==> src/rtl/toy_pkg.sv <==
// Shared definitions for the TOY multi-cycle core: opcode map, control states
// and the helper that tells which opcodes touch data memory.
package toy_pkg;

   localparam int unsigned OPCODE_W = 4;

   localparam logic [OPCODE_W-1:0] OP_NOP = 4'h0;
   localparam logic [OPCODE_W-1:0] OP_LDA = 4'h1;
   localparam logic [OPCODE_W-1:0] OP_STA = 4'h2;
   localparam logic [OPCODE_W-1:0] OP_ADD = 4'h3;
   localparam logic [OPCODE_W-1:0] OP_SUB = 4'h4;
   localparam logic [OPCODE_W-1:0] OP_AND = 4'h5;
   localparam logic [OPCODE_W-1:0] OP_OR  = 4'h6;
   localparam logic [OPCODE_W-1:0] OP_XOR = 4'h7;
   localparam logic [OPCODE_W-1:0] OP_NOT = 4'h8;
   localparam logic [OPCODE_W-1:0] OP_LDI = 4'h9;
   localparam logic [OPCODE_W-1:0] OP_JMP = 4'hA;
   localparam logic [OPCODE_W-1:0] OP_JZ  = 4'hB;
   localparam logic [OPCODE_W-1:0] OP_JN  = 4'hC;
   localparam logic [OPCODE_W-1:0] OP_LDX = 4'hD;
   localparam logic [OPCODE_W-1:0] OP_STX = 4'hE;
   localparam logic [OPCODE_W-1:0] OP_HLT = 4'hF;

   typedef enum logic [2:0] {
      FETCH  = 3'd0,
      DECODE = 3'd1,
      MEM    = 3'd2,
      EXEC   = 3'd3,
      HALT   = 3'd4
   } state_t;

   // True for opcodes that need a data-memory transaction before EXEC.
   function automatic logic needs_mem(input logic [OPCODE_W-1:0] op);
      case (op)
         OP_LDA, OP_STA, OP_ADD, OP_SUB, OP_AND,
         OP_OR, OP_XOR, OP_LDX, OP_STX: needs_mem = 1'b1;
         default:                       needs_mem = 1'b0;
      endcase
   endfunction

endpackage

==> src/rtl/toy_alu.sv <==
// Combinational accumulator ALU: ADD/SUB/AND/OR/XOR/NOT on (a, b);
// every other opcode passes b through (used by LDA/LDX/LDI).
module toy_alu
   import toy_pkg::*;
#(
   parameter int unsigned DATA_W = 16
) (
   input  logic [OPCODE_W-1:0] i_op,
   input  logic [DATA_W-1:0]   i_a,
   input  logic [DATA_W-1:0]   i_b,
   output logic [DATA_W-1:0]   o_y_c
);

   always_comb begin
      o_y_c = i_b;
      case (i_op)
         OP_ADD:  o_y_c = i_a + i_b;
         OP_SUB:  o_y_c = i_a - i_b;
         OP_AND:  o_y_c = i_a & i_b;
         OP_OR:   o_y_c = i_a | i_b;
         OP_XOR:  o_y_c = i_a ^ i_b;
         OP_NOT:  o_y_c = ~i_a;
         default: o_y_c = i_b;
      endcase
   end

endmodule

==> src/rtl/toy_mc_core.sv <==
// Multi-cycle TOY accumulator core sharing one req/ready memory port for
// instructions and data. Define TOY_STEP_EN to add single-step control.
module toy_mc_core
   import toy_pkg::*;
#(
   parameter int unsigned DATA_W   = 16,
   parameter int unsigned ADDR_W   = 12,
   parameter int unsigned RESET_PC = 0
) (
   input  logic              clk,
   input  logic              reset,
`ifdef TOY_STEP_EN
   input  logic              step,
`endif
   output logic              mem_req,
   output logic              mem_we,
   output logic [ADDR_W-1:0] mem_addr,
   output logic [DATA_W-1:0] mem_wdata,
   input  logic [DATA_W-1:0] mem_rdata,
   input  logic              mem_ready,
   output logic [ADDR_W-1:0] pc_out,
   output logic [DATA_W-1:0] reg_a_out,
   output logic [DATA_W-1:0] reg_t_out,
   output logic              halted
);

   state_t              r_state, w_state_nxt;
   logic [ADDR_W-1:0]   r_pc, w_pc_nxt;
   logic [DATA_W-1:0]   r_a, w_a_nxt;
   logic [DATA_W-1:0]   r_t, w_t_nxt;
   logic [DATA_W-1:0]   r_ir, w_ir_nxt;
   logic [DATA_W-1:0]   r_mdr, w_mdr_nxt;
   logic                r_mem_req, w_mem_req_nxt;
   logic                r_mem_we, w_mem_we_nxt;
   logic [ADDR_W-1:0]   r_mem_addr, w_mem_addr_nxt;
   logic [DATA_W-1:0]   r_mem_wdata, w_mem_wdata_nxt;
   logic                r_halted, w_halted_nxt;

   logic [OPCODE_W-1:0] w_opcode;
   logic [ADDR_W-1:0]   w_opnd;
   logic                w_indirect;
   logic                w_step_go;
   logic [DATA_W-1:0]   w_alu_b;
   logic [DATA_W-1:0]   w_alu_y;
   logic                w_ir_unused;

`ifdef TOY_STEP_EN
   localparam bit STEP_EN = 1'b1;
   assign w_step_go = step;
`else
   localparam bit STEP_EN = 1'b0;
   assign w_step_go = 1'b1;
`endif

   assign w_opcode    = r_ir[DATA_W-1 -: OPCODE_W];
   assign w_opnd      = r_ir[ADDR_W-1:0];
   assign w_ir_unused = ^r_ir;
   assign w_indirect  = (w_opcode == OP_LDX) || (w_opcode == OP_STX);
   assign w_alu_b     = (w_opcode == OP_LDI) ? DATA_W'(w_opnd) : r_mdr;

   toy_alu #(.DATA_W(DATA_W)) u_alu (
      .i_op  (w_opcode),
      .i_a   (r_a),
      .i_b   (w_alu_b),
      .o_y_c (w_alu_y)
   );

   // Next-state and register-update logic; the memory port is driven from
   // registers so each transaction's request is set up one state ahead.
   always_comb begin
      w_state_nxt     = r_state;
      w_pc_nxt        = r_pc;
      w_a_nxt         = r_a;
      w_t_nxt         = r_t;
      w_ir_nxt        = r_ir;
      w_mdr_nxt       = r_mdr;
      w_mem_req_nxt   = r_mem_req;
      w_mem_we_nxt    = r_mem_we;
      w_mem_addr_nxt  = r_mem_addr;
      w_mem_wdata_nxt = r_mem_wdata;
      w_halted_nxt    = r_halted;

      case (r_state)
         FETCH: begin
            if (r_mem_req) begin
               if (mem_ready) begin
                  w_ir_nxt      = mem_rdata;
                  w_pc_nxt      = r_pc + ADDR_W'(1);
                  w_mem_req_nxt = 1'b0;
                  w_state_nxt   = DECODE;
               end
            end else if (w_step_go) begin
               w_mem_req_nxt  = 1'b1;
               w_mem_we_nxt   = 1'b0;
               w_mem_addr_nxt = r_pc;
            end
         end
         DECODE: begin
            if (w_opcode == OP_HLT) begin
               w_halted_nxt = 1'b1;
               w_state_nxt  = HALT;
            end else if (needs_mem(w_opcode)) begin
               w_mem_req_nxt   = 1'b1;
               w_mem_we_nxt    = (w_opcode == OP_STA) || (w_opcode == OP_STX);
               w_mem_addr_nxt  = w_indirect ? r_a[ADDR_W-1:0] : w_opnd;
               w_mem_wdata_nxt = (w_opcode == OP_STX) ? r_t : r_a;
               w_state_nxt     = MEM;
            end else begin
               w_state_nxt = EXEC;
            end
         end
         MEM: begin
            if (r_mem_req && mem_ready) begin
               w_mdr_nxt     = mem_rdata;
               w_mem_req_nxt = 1'b0;
               w_mem_we_nxt  = 1'b0;
               w_state_nxt   = EXEC;
            end
         end
         EXEC: begin
            case (w_opcode)
               OP_LDA, OP_ADD, OP_SUB, OP_AND, OP_OR,
               OP_XOR, OP_NOT, OP_LDI, OP_LDX: begin
                  w_t_nxt = r_a;
                  w_a_nxt = w_alu_y;
               end
               OP_JMP: w_pc_nxt = w_opnd;
               OP_JZ:  if (r_a == '0) w_pc_nxt = w_opnd;
               OP_JN:  if (r_a[DATA_W-1]) w_pc_nxt = w_opnd;
               default: ;
            endcase
            w_state_nxt = FETCH;
            // Free-running build requests the next fetch straight away.
            if (!STEP_EN) begin
               w_mem_req_nxt  = 1'b1;
               w_mem_we_nxt   = 1'b0;
               w_mem_addr_nxt = w_pc_nxt;
            end
         end
         HALT: begin
            w_mem_req_nxt = 1'b0;
            w_halted_nxt  = 1'b1;
         end
         default: begin
            w_mem_req_nxt = 1'b0;
            w_mem_we_nxt  = 1'b0;
            w_state_nxt   = FETCH;
         end
      endcase
   end

   always_ff @(posedge clk or posedge reset) begin
      if (reset) r_state <= FETCH;
      else       r_state <= w_state_nxt;
   end

   always_ff @(posedge clk or posedge reset) begin
      if (reset) begin
         r_pc        <= ADDR_W'(RESET_PC);
         r_a         <= '0;
         r_t         <= '0;
         r_ir        <= '0;
         r_mdr       <= '0;
         r_mem_req   <= 1'b0;
         r_mem_we    <= 1'b0;
         r_mem_addr  <= '0;
         r_mem_wdata <= '0;
         r_halted    <= 1'b0;
      end else begin
         r_pc        <= w_pc_nxt;
         r_a         <= w_a_nxt;
         r_t         <= w_t_nxt;
         r_ir        <= w_ir_nxt;
         r_mdr       <= w_mdr_nxt;
         r_mem_req   <= w_mem_req_nxt;
         r_mem_we    <= w_mem_we_nxt;
         r_mem_addr  <= w_mem_addr_nxt;
         r_mem_wdata <= w_mem_wdata_nxt;
         r_halted    <= w_halted_nxt;
      end
   end

   assign mem_req   = r_mem_req;
   assign mem_we    = r_mem_we;
   assign mem_addr  = r_mem_addr;
   assign mem_wdata = r_mem_wdata;
   assign pc_out    = r_pc;
   assign reg_a_out = r_a;
   assign reg_t_out = r_t;
   assign halted    = r_halted;

endmodule

==> config.mk <==
export PLATFORM = ihp-sg13g2
export DESIGN_NAME = toy_mc_core
export DESIGN_NICKNAME = d
export VERILOG_FILES = /design/src/rtl/toy_pkg.sv /design/src/rtl/toy_alu.sv /design/src/rtl/toy_mc_core.sv
export SDC_FILE = /design/constraint.sdc
export NUM_CORES = 1
export LEC_CHECK = 0
export ABC_AREA = 1
export BUFFER_PORTS_ARGS = -buffer_cell sg13g2_buf_4
export CORE_MARGIN = 20
export CORE_UTILIZATION = 39
export CTS_BUF_LIST = sg13g2_buf_4 sg13g2_buf_8
export DETAILED_ROUTE_END_ITERATION = 8
export SLEW_MARGIN = 10
export SYNTH_ARGS = -nofsm -noshare
export SYNTH_HDL_FRONTEND = slang
export SYNTH_HIERARCHICAL = 1
export SYNTH_SLANG_ARGS = --single-unit
export TNS_END_PERCENT = 50
==> constraint.sdc <==
create_clock -name clk -period 2.82 [get_ports clk]
set_input_delay 0.423 -clock clk [delete_from_list [all_inputs] [get_ports clk]]
set_output_delay 0.423 -clock clk [all_outputs]
set_load 0.01 [all_outputs]
==> results.ini, run 1 <==
[sta]
skew_ns = 0.00549
maxSlewHeadroom_pct = 81.3
finalMaxSlewViolations = 0
period_needed_ns = 2.77
worst_slew_pin_slew_ns = 0.468
fanout_violations = 1
fmax_mhz = 361
setup_viol = 0
tns_ns = 0
hold_violations = 0
fin_crit_sh_pct = 98.1
rsz0062_at_grt = yes

[grt]
metal4_usage_pct = 0.221
grt_pass1_vias = 6657
grt_antenna_before_repair = 0
use_metal3_pct = 13.3
grt_overflow = 0
grt_pass1_wl_um = 43400
grt_max_degree = 17
grt_usage_pct = 7.92
metal2_usage_pct = 18.7
grt_busiest_layer = Metal2

[status]
outcome = finished with violations
violations = max-fanout violations

[setup_path]
cp_max_fo = 7
slowest_stage = dfrbpq_1
reg2reg_depth = 31
critical-path-max-stage-delay_ns = 0.19
crit_path_end_kind = flop
worst-setup-path-type = reg2reg
required_ns = 2.94
worstPathArrival_ns = 2.88
worstSetupStartpointType = flop

[final_layout]
syn2layout_area_growth_pct = 18.4
final_layout_size_suffix_gt1_share_pct = 14.6
fin_nets = 1131
stdcell_count = 1112
n_antenna_cell = 0

[die]
die_w_um = 218
die-area_um2 = 47600
die_h_um = 218
initial_core_util_pct = 40.1
io_pins = 94
rows = 46
tap_cells = 0
fp.coreArea_um2 = 30900

[drt]
wirelength_um = 28600
drc = 0
dr.pass1.iters = 4
drt_iter0_markers = 392
drt-wirelength-per-cell_um = 25.7
ant_nets = 0
vias_per_cell = 6.05
vias = 6732

[clocking]
clock_path_buffers = 2
htreeDepth = 4
numCtsBuffers = 17
path_clk_slew_ns = 0.04
cts_root_buffer = buf_8
clkSinkCount = 110
insertion_delay_ns = 0.24
cts_tree = built

[synth]
ys_top_cells_by_area = dfrbpq_1 (44%), a21oi_1 (10%), nand2_1 (9.0%)
synth_common_cells = nand2_1 (153), nor2_1 (138), a21oi_1 (136), dfrbpq_1 (110), inv_1 (108)
yosysUniqueCellTypes = 30
synth.net_count = 959
synth_area_um2 = 12400
ys_seq_elements = 110
synth_flop_cell = dfrbpq_1
synth_compound_area_share_pct = 19.5
yosys.area.top_type = dfrbpq_1
synth_top_area_share_pct = 43.6
muxShareOfSynthArea_pct = 2.49
yosysWarnings = 4
synth_comb_area_leader = simple AND/OR/NAND/NOR gates
synth_most_common_cell = nand2_1
ys_seq_area_share_pct = 43.6
synth-simple-area-share_pct = 24.8
synth_xor_area_share_pct = 1.88
syn_area_per_cell_um2 = 13.2
synth_cells = 940

[min_path]
hold_depth = 2
min_path_type = reg2reg

[power_and_ir_drop]
power.density_nw_per_um2 = 608
cellLeakagePower_nw = 1080
peakVddDrop_v = 0.0106
finalPower_mw = 8.91

[job]
cap_violations = 0

[placement]
dp.final_hpwl_um = 23100
port_buffers = 93
routabilityCongestion = 0.519
dp.cells = 1077

==> through the flow <==
stage | setup WS, ns | hold slack (ns) | instance area [um2] | util, %
CTS | 0.00279 | 0.309 | 14400 | 46.7
global route | -0.170 | 0.324 | 14600 | 47.4
floorplan | 0.00182 | 0.293 | 12400 | -
detailed placement | -0.00424 | 0.295 | 14000 | 45.3
global placement | 0.109 | 0.297 | 14000 | 45.3
finish | 0.0525 | 0.307 | 14600 | 47.4
==> worst max-delay path, delay by kind of cell, from the launching register on <==
kind,cells,cell delay [ns]
AOI/OAI and AO/OA,4,0.35
and+or+nand+nor,23,1.80
buffers and inverters,4,0.31
DFF,1,0.19
==> final timing paths <==
path                       slack, ns          from            end
setup / recovery                0.05      r_ir[15]  reg_a_out[15]
hold / removal                  0.31  mem_wdata[7]   mem_wdata[7]
setup reg to reg                0.05      r_ir[15]  reg_a_out[15]
hold reg to reg                 0.31  mem_wdata[7]   mem_wdata[7]
max in group asynchronous       1.59         reset       r_mdr[9]
min in group asynchronous       0.46         reset    mem_addr[2]
==> area by class of cell <==
type                    count  area, um2
fillers                  1933      16200
multi-input cells         677       6100
flip-flops and latches    110       5390
inverters                 113        631
repair buffers            193       2110
clock inverters             2       10.9
clock buffers              17        401
==> routing by layer <==
| metal | part of all wire, % | wire (um) | vias to the layer above |
|---|---|---|---|
| Metal1 | - | - | 3519 |
| Metal2 | 50 | 14200 | 3031 |
| Metal3 | 47 | 13300 | 176 |
| Metal4 | 3.4 | 961 | 6 |
| Metal5 | 0.18 | 50 | - |
==> logic make-up (layout without fill, tap and decap cells) <==
| family | count (synthesis) | count (layout) |
|---|---|---|
| compound gates | 254 | 254 |
| simple gates | 390 | 390 |
| xor+xnor | 16 | 16 |
| flops | 110 | 110 |
| mux | 17 | 17 |
| buf+inv | 153 | 325 |
==> placed cells by master (no fill, tap or decap), types with 14 or more instances in the layout <==
cell,synthesis,final
inv_1,108,106
mux2_1,17,17
nor2b_1,15,15
a21oi_1,136,131
nand3_1,39,39
nand2_2,10,19
buf_8,1,19
nor2_1,138,135
o21ai_1,88,88
xnor2_1,14,14
dfrbpq_1,110,110
buf_4,2,93
nand2_1,153,144
buf_1,29,95
==> repair_timing <==
item	4_1_cts	5_1_grt
gates resized for setup	0	29
endpoints found under the setup margin	1	6
cloned	0	0
pin swaps	1	12
setup buffers	1	15
hold buffers	0	0
==> flip-flops by register name, indices dropped and copies added, names as in the netlist <==
name	cells
reg_t_out	16
halted	1
reg_a_out	16
pc_out	12
mem_addr	12
mem_we	1
r_state	3
mem_wdata	16
r_mdr	16
mem_req	1
r_ir	16
==> power breakdown <==
part	switching [mW]	internal (mW)
Combinational	2.71	1.86
Clock	0.376	0.442
Sequential	0.385	3.13
Total	3.47	5.44
No activity file was read; power rests on OpenSTA's default activity.
==> run 2: changes to the inputs <==
Settings changed: CORE_MARGIN 20 to default.
Clock period 2.82 ns to 3.08 ns, I/O delays scaled along.
==> run 2 against run 1 <==
  * The flow still finishes with violations (max-fanout violations)
  * Final cell count shrank 1.1%
  * Worst setup slack improved by 0.22 ns
  * Clock skew rose by 0.00057 ns
  * Core utilization fell by 0.33 points
  * Critical path depth is 1 higher
  * Count of clock-buffer cells in the layout is the same
  * Non-clock buffer count shrank 12
  * Critical endpoint unchanged
==> results.ini, run 2 (synthesis results as in run 1) <==
[drt]
wl_metal3_um = 13100  ; -1.4%
drt_iter0_markers = 419  ; +6.9%
wirelength_um = 28600  ; +0.15%
drt-wirelength-per-cell_um = 26.0  ; +1.2%
drc = 0  ; unchanged
vias = 6765  ; +0.49%
metal4_length_um = 970  ; +0.94%
vias_per_cell = 6.15  ; +1.6%
wl_metal2_um = 14500  ; +1.8%
dr.pass1.iters = 5  ; +1
ant_nets = 0  ; unchanged

[sta]
fmax_mhz = 356  ; -1.5%
fin_crit_sh_pct = 91.2  ; -7.0 points
finalMaxSlewViolations = 0  ; unchanged
worst_slew_pin_slew_ns = 0.404  ; -0.0639 ns
setup_viol = 0  ; unchanged
skew_ns = 0.00605  ; +0.000567 ns
fanout_violations = 1  ; unchanged
tns_ns = 0  ; unchanged
maxSlewHeadroom_pct = 83.9  ; +2.5 points
setup_slack_ns = 0.272  ; +0.219 ns
period_needed_ns = 2.81  ; +0.0409 ns
hold_violations = 0  ; unchanged

[grt]
grt_pass1_wl_um = 43600  ; +0.51%
grt_overflow = 0  ; unchanged
grt_antenna_before_repair = 0  ; unchanged
grt_pass1_vias = 6546  ; -1.7%
grt_max_degree = 17  ; unchanged
grt_usage_pct = 8.38  ; +0.47 points

[clocking]
cts_root_buffer = buf_8
hold_buffers = 0  ; unchanged
path_clk_slew_ns = 0.03  ; about the same
insertion_delay_ns = 0.24  ; about the same
htreeDepth = 4  ; unchanged
clkSinkCount = 110  ; unchanged
cts_tree = built
numCtsBuffers = 17  ; unchanged
clock_path_buffers = 2  ; unchanged

[power_and_ir_drop]
power.density_nw_per_um2 = 552  ; -9.2%
finalPower_mw = 8.03  ; -9.8%
peakVddDrop_v = 0.00845  ; -20%
cellLeakagePower_nw = 1090  ; +0.83%

[status]
outcome = finished with violations
violations = max-fanout violations

[final_layout]
final_common_cell = nand2_1
final_cell_mix = nand2_1 (150), nor2_1 (133), a21oi_1 (129)
seq_area_um2 = 5390  ; unchanged
multi_input_area_um2 = 6110  ; +0.15%
final_layout_size_suffix_gt1_share_pct = 14.4  ; -0.20 points
final_util_pct = 47.1  ; -0.33 points
fill_cells = 1925  ; -0.41%
fin_nets = 1119  ; -1.1%
n_antenna_cell = 0  ; unchanged
syn2layout_area_growth_pct = 17.6

[placement]
place_ws_ns = 0.146  ; +0.150 ns
dp.final_hpwl_um = 23200  ; +0.47%
port_buffers = 93  ; unchanged
routabilityCongestion = 0.489  ; -5.8%

[die]
io_pins = 94  ; unchanged
die-area_um2 = 45400  ; -4.5%
fp.coreArea_um2 = 30900  ; unchanged
die_h_um = 213  ; -2.3%
rows = 46  ; unchanged
tap_cells = 0  ; unchanged
die_w_um = 213  ; -2.3%
initial_core_util_pct = 40.1  ; unchanged

[setup_path]
cp-endpoint = reg_a_out[15]
critical_path_depth = 32  ; +3.2%
rr_startpoint = r_ir[15]
r2r_end = reg_a_out[15]
slowest_stage = dfrbpq_1
path_buf_inv = 5  ; +1
reg2reg_depth = 32  ; +3.2%
worstPathArrival_ns = 2.92  ; +0.04 ns
required_ns = 3.19  ; +0.25 ns
cp_max_fo = 6  ; -1
crit_path_end_kind = flop
worst-setup-path-type = reg2reg
critical_path.startpoint = r_ir[15]
crit_family = simple AND/OR/NAND/NOR gates
cpMostUsedCell = nand2_1
reg2reg_slack_ns = 0.27  ; +0.22 ns
worstSetupStartpointType = flop
critical-path-max-stage-delay_ns = 0.19  ; about the same

[min_path]
hold_start = mem_wdata[15]
min_path_type = reg2reg

[job]
cap_violations = 0  ; unchanged

==> run 2: changes by cell type in the layout (fill, tap and decap cells not counted), sizes merged <==
cell	previous run	this run
buf	210	198
==> run 2: cell type report <==
class	count	area share [%]
multi-input combinational	677	42.0
timing repair buffer	181	13.8
sequential	110	37.0
clock buffer	17	2.76
inverter	113	4.30
clock inverter	2	0.0748
==> run 2: worst min-delay path: stages (launching register included) <==
cell and delay, ns:
dfrbpq_1 0.18, nor2_1 0.06, a21oi_1 0.03
==> run 2: through the flow <==
step           cell area [um2]  hold slack, ns  instances
2_1_floorplan            12400           0.293        940
3_3_place_gp             13900           0.297       1070
3_5_place_dp             13900           0.296       1070
4_1_cts                  14400           0.308       1089
5_1_grt                  14500           0.323       1100
6_report                 14500           0.306       1100
==> run 2: worst min path at each step <==
stage	end	slack, ns	depth (start not counted)
after floorplan	mem_we	0.29	2
after global placement	reg_t_out[2]	0.30	2
after detailed placement	mem_wdata[15]	0.30	2
after CTS	mem_wdata[12]	0.31	2
after global routing	mem_wdata[9]	0.32	2
final	mem_wdata[15]	0.31	2
==> run 2: repair_timing <==
action	CTS	global route
endpoints found under the setup margin	0	4
setup buffers	0	11
resized for setup	0	24
==> run 2: per-layer routing <==
layer,share of wire [%],GRT usage (%),vias to the layer above
Metal1,-,-,3486
Metal3,46,13.7,143
Metal4,3.4,0.0195,2
Metal2,51,20.4,3134
Metal5,0.045,0,-
==> run 2: power breakdown <==
group          internal [mW]  switching [mW]
clock                  0.405           0.337
combinational           1.63            2.44
sequential              2.87           0.351
==> run 3: changes to the inputs <==
Settings changed: ABC_AREA 1 to default.
Clock period 3.08 ns to 3.64 ns, I/O delays scaled along.
==> run 3 against run 2 <==
  * The run still ends with max-fanout violations unresolved
  * Die area rose by 21%
  * Worst setup slack better by 0.15 ns
  * Critical path depth down 15
  * Synthesized cell count increased by 16%
  * Clock power decreased by 14%
  * Via count up 26%
  * Wire length rose by 33%
  * Core utilization down 3.8 points
  * Power fell by 3.2%
  * Synthesized area rose by 25%
  * Global-route usage is 0.81 points higher
  * Critical path type unchanged
  * Largest cell class unchanged
==> results.ini, run 3 <==
[status]
outcome = finished with violations
violations = max-fanout violations

[sta]
finalMaxSlewViolations = 0  ; unchanged
maxSlewHeadroom_pct = 77.9  ; -6.0 points
setup_viol = 0  ; unchanged
fin_crit_sh_pct = 88.4  ; -2.7 points
worst_slew_pin_slew_ns = 0.553  ; +0.149 ns
skew_ns = 0.00551  ; -0.000547 ns
hold_violations = 0  ; unchanged
tns_ns = 0  ; unchanged
fmax_mhz = 311  ; -13%
period_needed_ns = 3.22  ; +0.411 ns
fanout_violations = 1  ; unchanged
rsz0062_at_grt = no

[clocking]
path_clk_slew_ns = 0.03  ; about the same
cts_tree = built
ctsResizeCount = 0  ; unchanged
htreeDepth = 4  ; unchanged
insertion_delay_ns = 0.24  ; about the same
hold_buffers = 0  ; unchanged
clkSinkCount = 110  ; unchanged
cts_root_buffer = buf_8
clock_path_buffers = 2  ; unchanged
numCtsBuffers = 17  ; unchanged
postCtsSetupBuffers = 0  ; unchanged

[setup_path]
reg2reg_slack_ns = 0.42  ; +0.15 ns
worstSetupStartpointType = flop
critical_path.startpoint = r_ir[14]
cp_max_fo = 8  ; +2
worst-setup-path-type = reg2reg
r2r_end = reg_a_out[15]
crit_path_end_kind = flop
cp-endpoint = reg_a_out[15]
rr_startpoint = r_ir[14]
worstPathArrival_ns = 3.34  ; +0.42 ns
reg2reg_depth = 17  ; -47%
required_ns = 3.76  ; +0.57 ns

[synth]
syn_area_per_cell_um2 = 14.2  ; +8.2%
synth_cells = 1088  ; +16%
ys_seq_area_share_pct = 34.8  ; -8.8 points
synth_most_common_cell = nor2_1
synth_top_area_share_pct = 34.8  ; -8.8 points
yosys.area.top_type = dfrbpq_1
synth.net_count = 1107  ; +15%
synth_flop_cell = dfrbpq_1
yosysWarnings = 4  ; unchanged
ys_seq_elements = 110  ; unchanged
synth_common_cells = nor2_1 (119), a21oi_1 (112), dfrbpq_1 (110), o21ai_1 (109), nand2_1 (68)
yosysUniqueCellTypes = 39  ; +30%
synth_area_um2 = 15500  ; +25%
ys_top_cells_by_area = dfrbpq_1 (35%), mux2_1 (7.8%), a21oi_1 (6.6%)

[final_layout]
final_cell_mix = buf_1 (136), nor2_1 (119), a21oi_1 (112)
final_area_um2 = 16900  ; +16%
n_antenna_cell = 0  ; unchanged
final_common_cell = buf_1
fin_nets = 1250  ; +12%
syn2layout_area_growth_pct = 9.12
final_layout_size_suffix_gt1_share_pct = 11.0  ; -3.3 points

[placement]
placed_cell_area_um2 = 16500  ; +18%
routabilityCongestion = 0.495  ; +1.3%
port_buffers = 93  ; unchanged
dp.final_hpwl_um = 30700  ; +32%

[grt]
grt_antenna_before_repair = 0  ; unchanged
grt_overflow = 0  ; unchanged
grt_pass1_wl_um = 58300  ; +34%
grt_pass1_vias = 8282  ; +27%
grt_max_degree = 17  ; unchanged
grt_usage_pct = 9.20  ; +0.81 points

[die]
die-area_um2 = 54900  ; +21%
fp.coreArea_um2 = 39100  ; +26%
tap_cells = 0  ; unchanged
die_w_um = 234  ; +10%
initial_core_util_pct = 39.7  ; -0.39 points
io_pins = 94  ; unchanged
rows = 52  ; +13%
die_h_um = 234  ; +10%

[drt]
vias_per_cell = 6.91  ; +12%
vias = 8510  ; +26%
drt_iter0_markers = 532  ; +27%
drt-wirelength-per-cell_um = 31.0  ; +19%
wirelength_um = 38200  ; +33%
ant_nets = 0  ; unchanged
drc = 0  ; unchanged
dr.pass1.iters = 5  ; unchanged

[job]
cap_violations = 0  ; unchanged

[min_path]
hold_start = mem_wdata[13]
min_path_type = reg2reg

[power_and_ir_drop]
peakVddDrop_v = 0.00828  ; -2.0%
finalPower_mw = 7.77  ; -3.2%
power.density_nw_per_um2 = 460  ; -17%
cellLeakagePower_nw = 1460  ; +34%

## run 3: routing by layer
metal / vias to the layer above / GRT usage [%] / wire length, um
Metal5: - / 0 / 49
Metal4: 6 / 0.468 / 2590
Metal3: 366 / 14.8 / 17200
Metal2: 3946 / 22.3 / 18300
Metal1: 4192 / - / -
## run 3: cell type report
| cell class | instances | area [um2] |
|---|---|---|
| clock inverter | 2 | 10.9 |
| timing repair buffer | 230 | 2350 |
| clock buffer | 17 | 401 |
| fill | 2460 | 22100 |
| multi-input combinational | 811 | 8430 |
| sequential | 110 | 5390 |
| inverter | 61 | 332 |
## run 3: how the worst min path moves through the flow
stage | end | slack (ns) | depth (start not counted)
after floorplan | mem_we | 0.29 | 2
after global placement | mem_wdata[13] | 0.30 | 2
after detailed placement | mem_wdata[0] | 0.30 | 2
after CTS | mem_wdata[13] | 0.31 | 2
after global routing | r_mdr[13] | 0.33 | 1
final | mem_wdata[13] | 0.31 | 2
## run 3: through the flow
step,utilization [%],hold WS [ns],worst slack [ns],instances
global placement,42.2,0.296,0.589,1212
floorplan,-,0.293,0.890,1088
finish,43.3,0.307,0.421,1231
CTS,43.3,0.310,0.459,1231
global route,43.3,0.326,0.140,1231
detailed placement,42.2,0.299,0.459,1212
## run 3: kinds of logic after synthesis
| kind of cell | Yosys count | synth area share [%] |
|---|---|---|
| AOI/OAI and AO/OA | 319 | 20.9 |
| xor gates and xnor gates | 39 | 3.65 |
| buffers and inverters | 167 | 10.8 |
| DFF | 110 | 34.8 |
| muxes | 67 | 7.84 |
| and+or+nand+nor | 386 | 22.0 |
## run 3: critical path, stage by stage, from the launching register on
cell and delay, ns:
dfrbpq_1 0.25, nor2b_2 0.12, nand3_1 0.14, buf_1 0.17, o21ai_1 0.31, buf_1 0.24, nand2_1 0.10, o21ai_1 0.14
a22oi_1 0.10, a22oi_1 0.13, nand4_1 0.23, o21ai_1 0.33, a22oi_1 0.28, nand3_1 0.10, and3_2 0.17, a21o_2 0.08
nand4_1 0.10, mux2_1 0.14
## run 3: where the power goes
part	total (mW)	switching, mW	internal, mW
Combinational	4.35	2.55	1.80
Clock	0.638	0.294	0.343
Sequential	2.79	0.384	2.40
Total	7.77	3.22	4.55
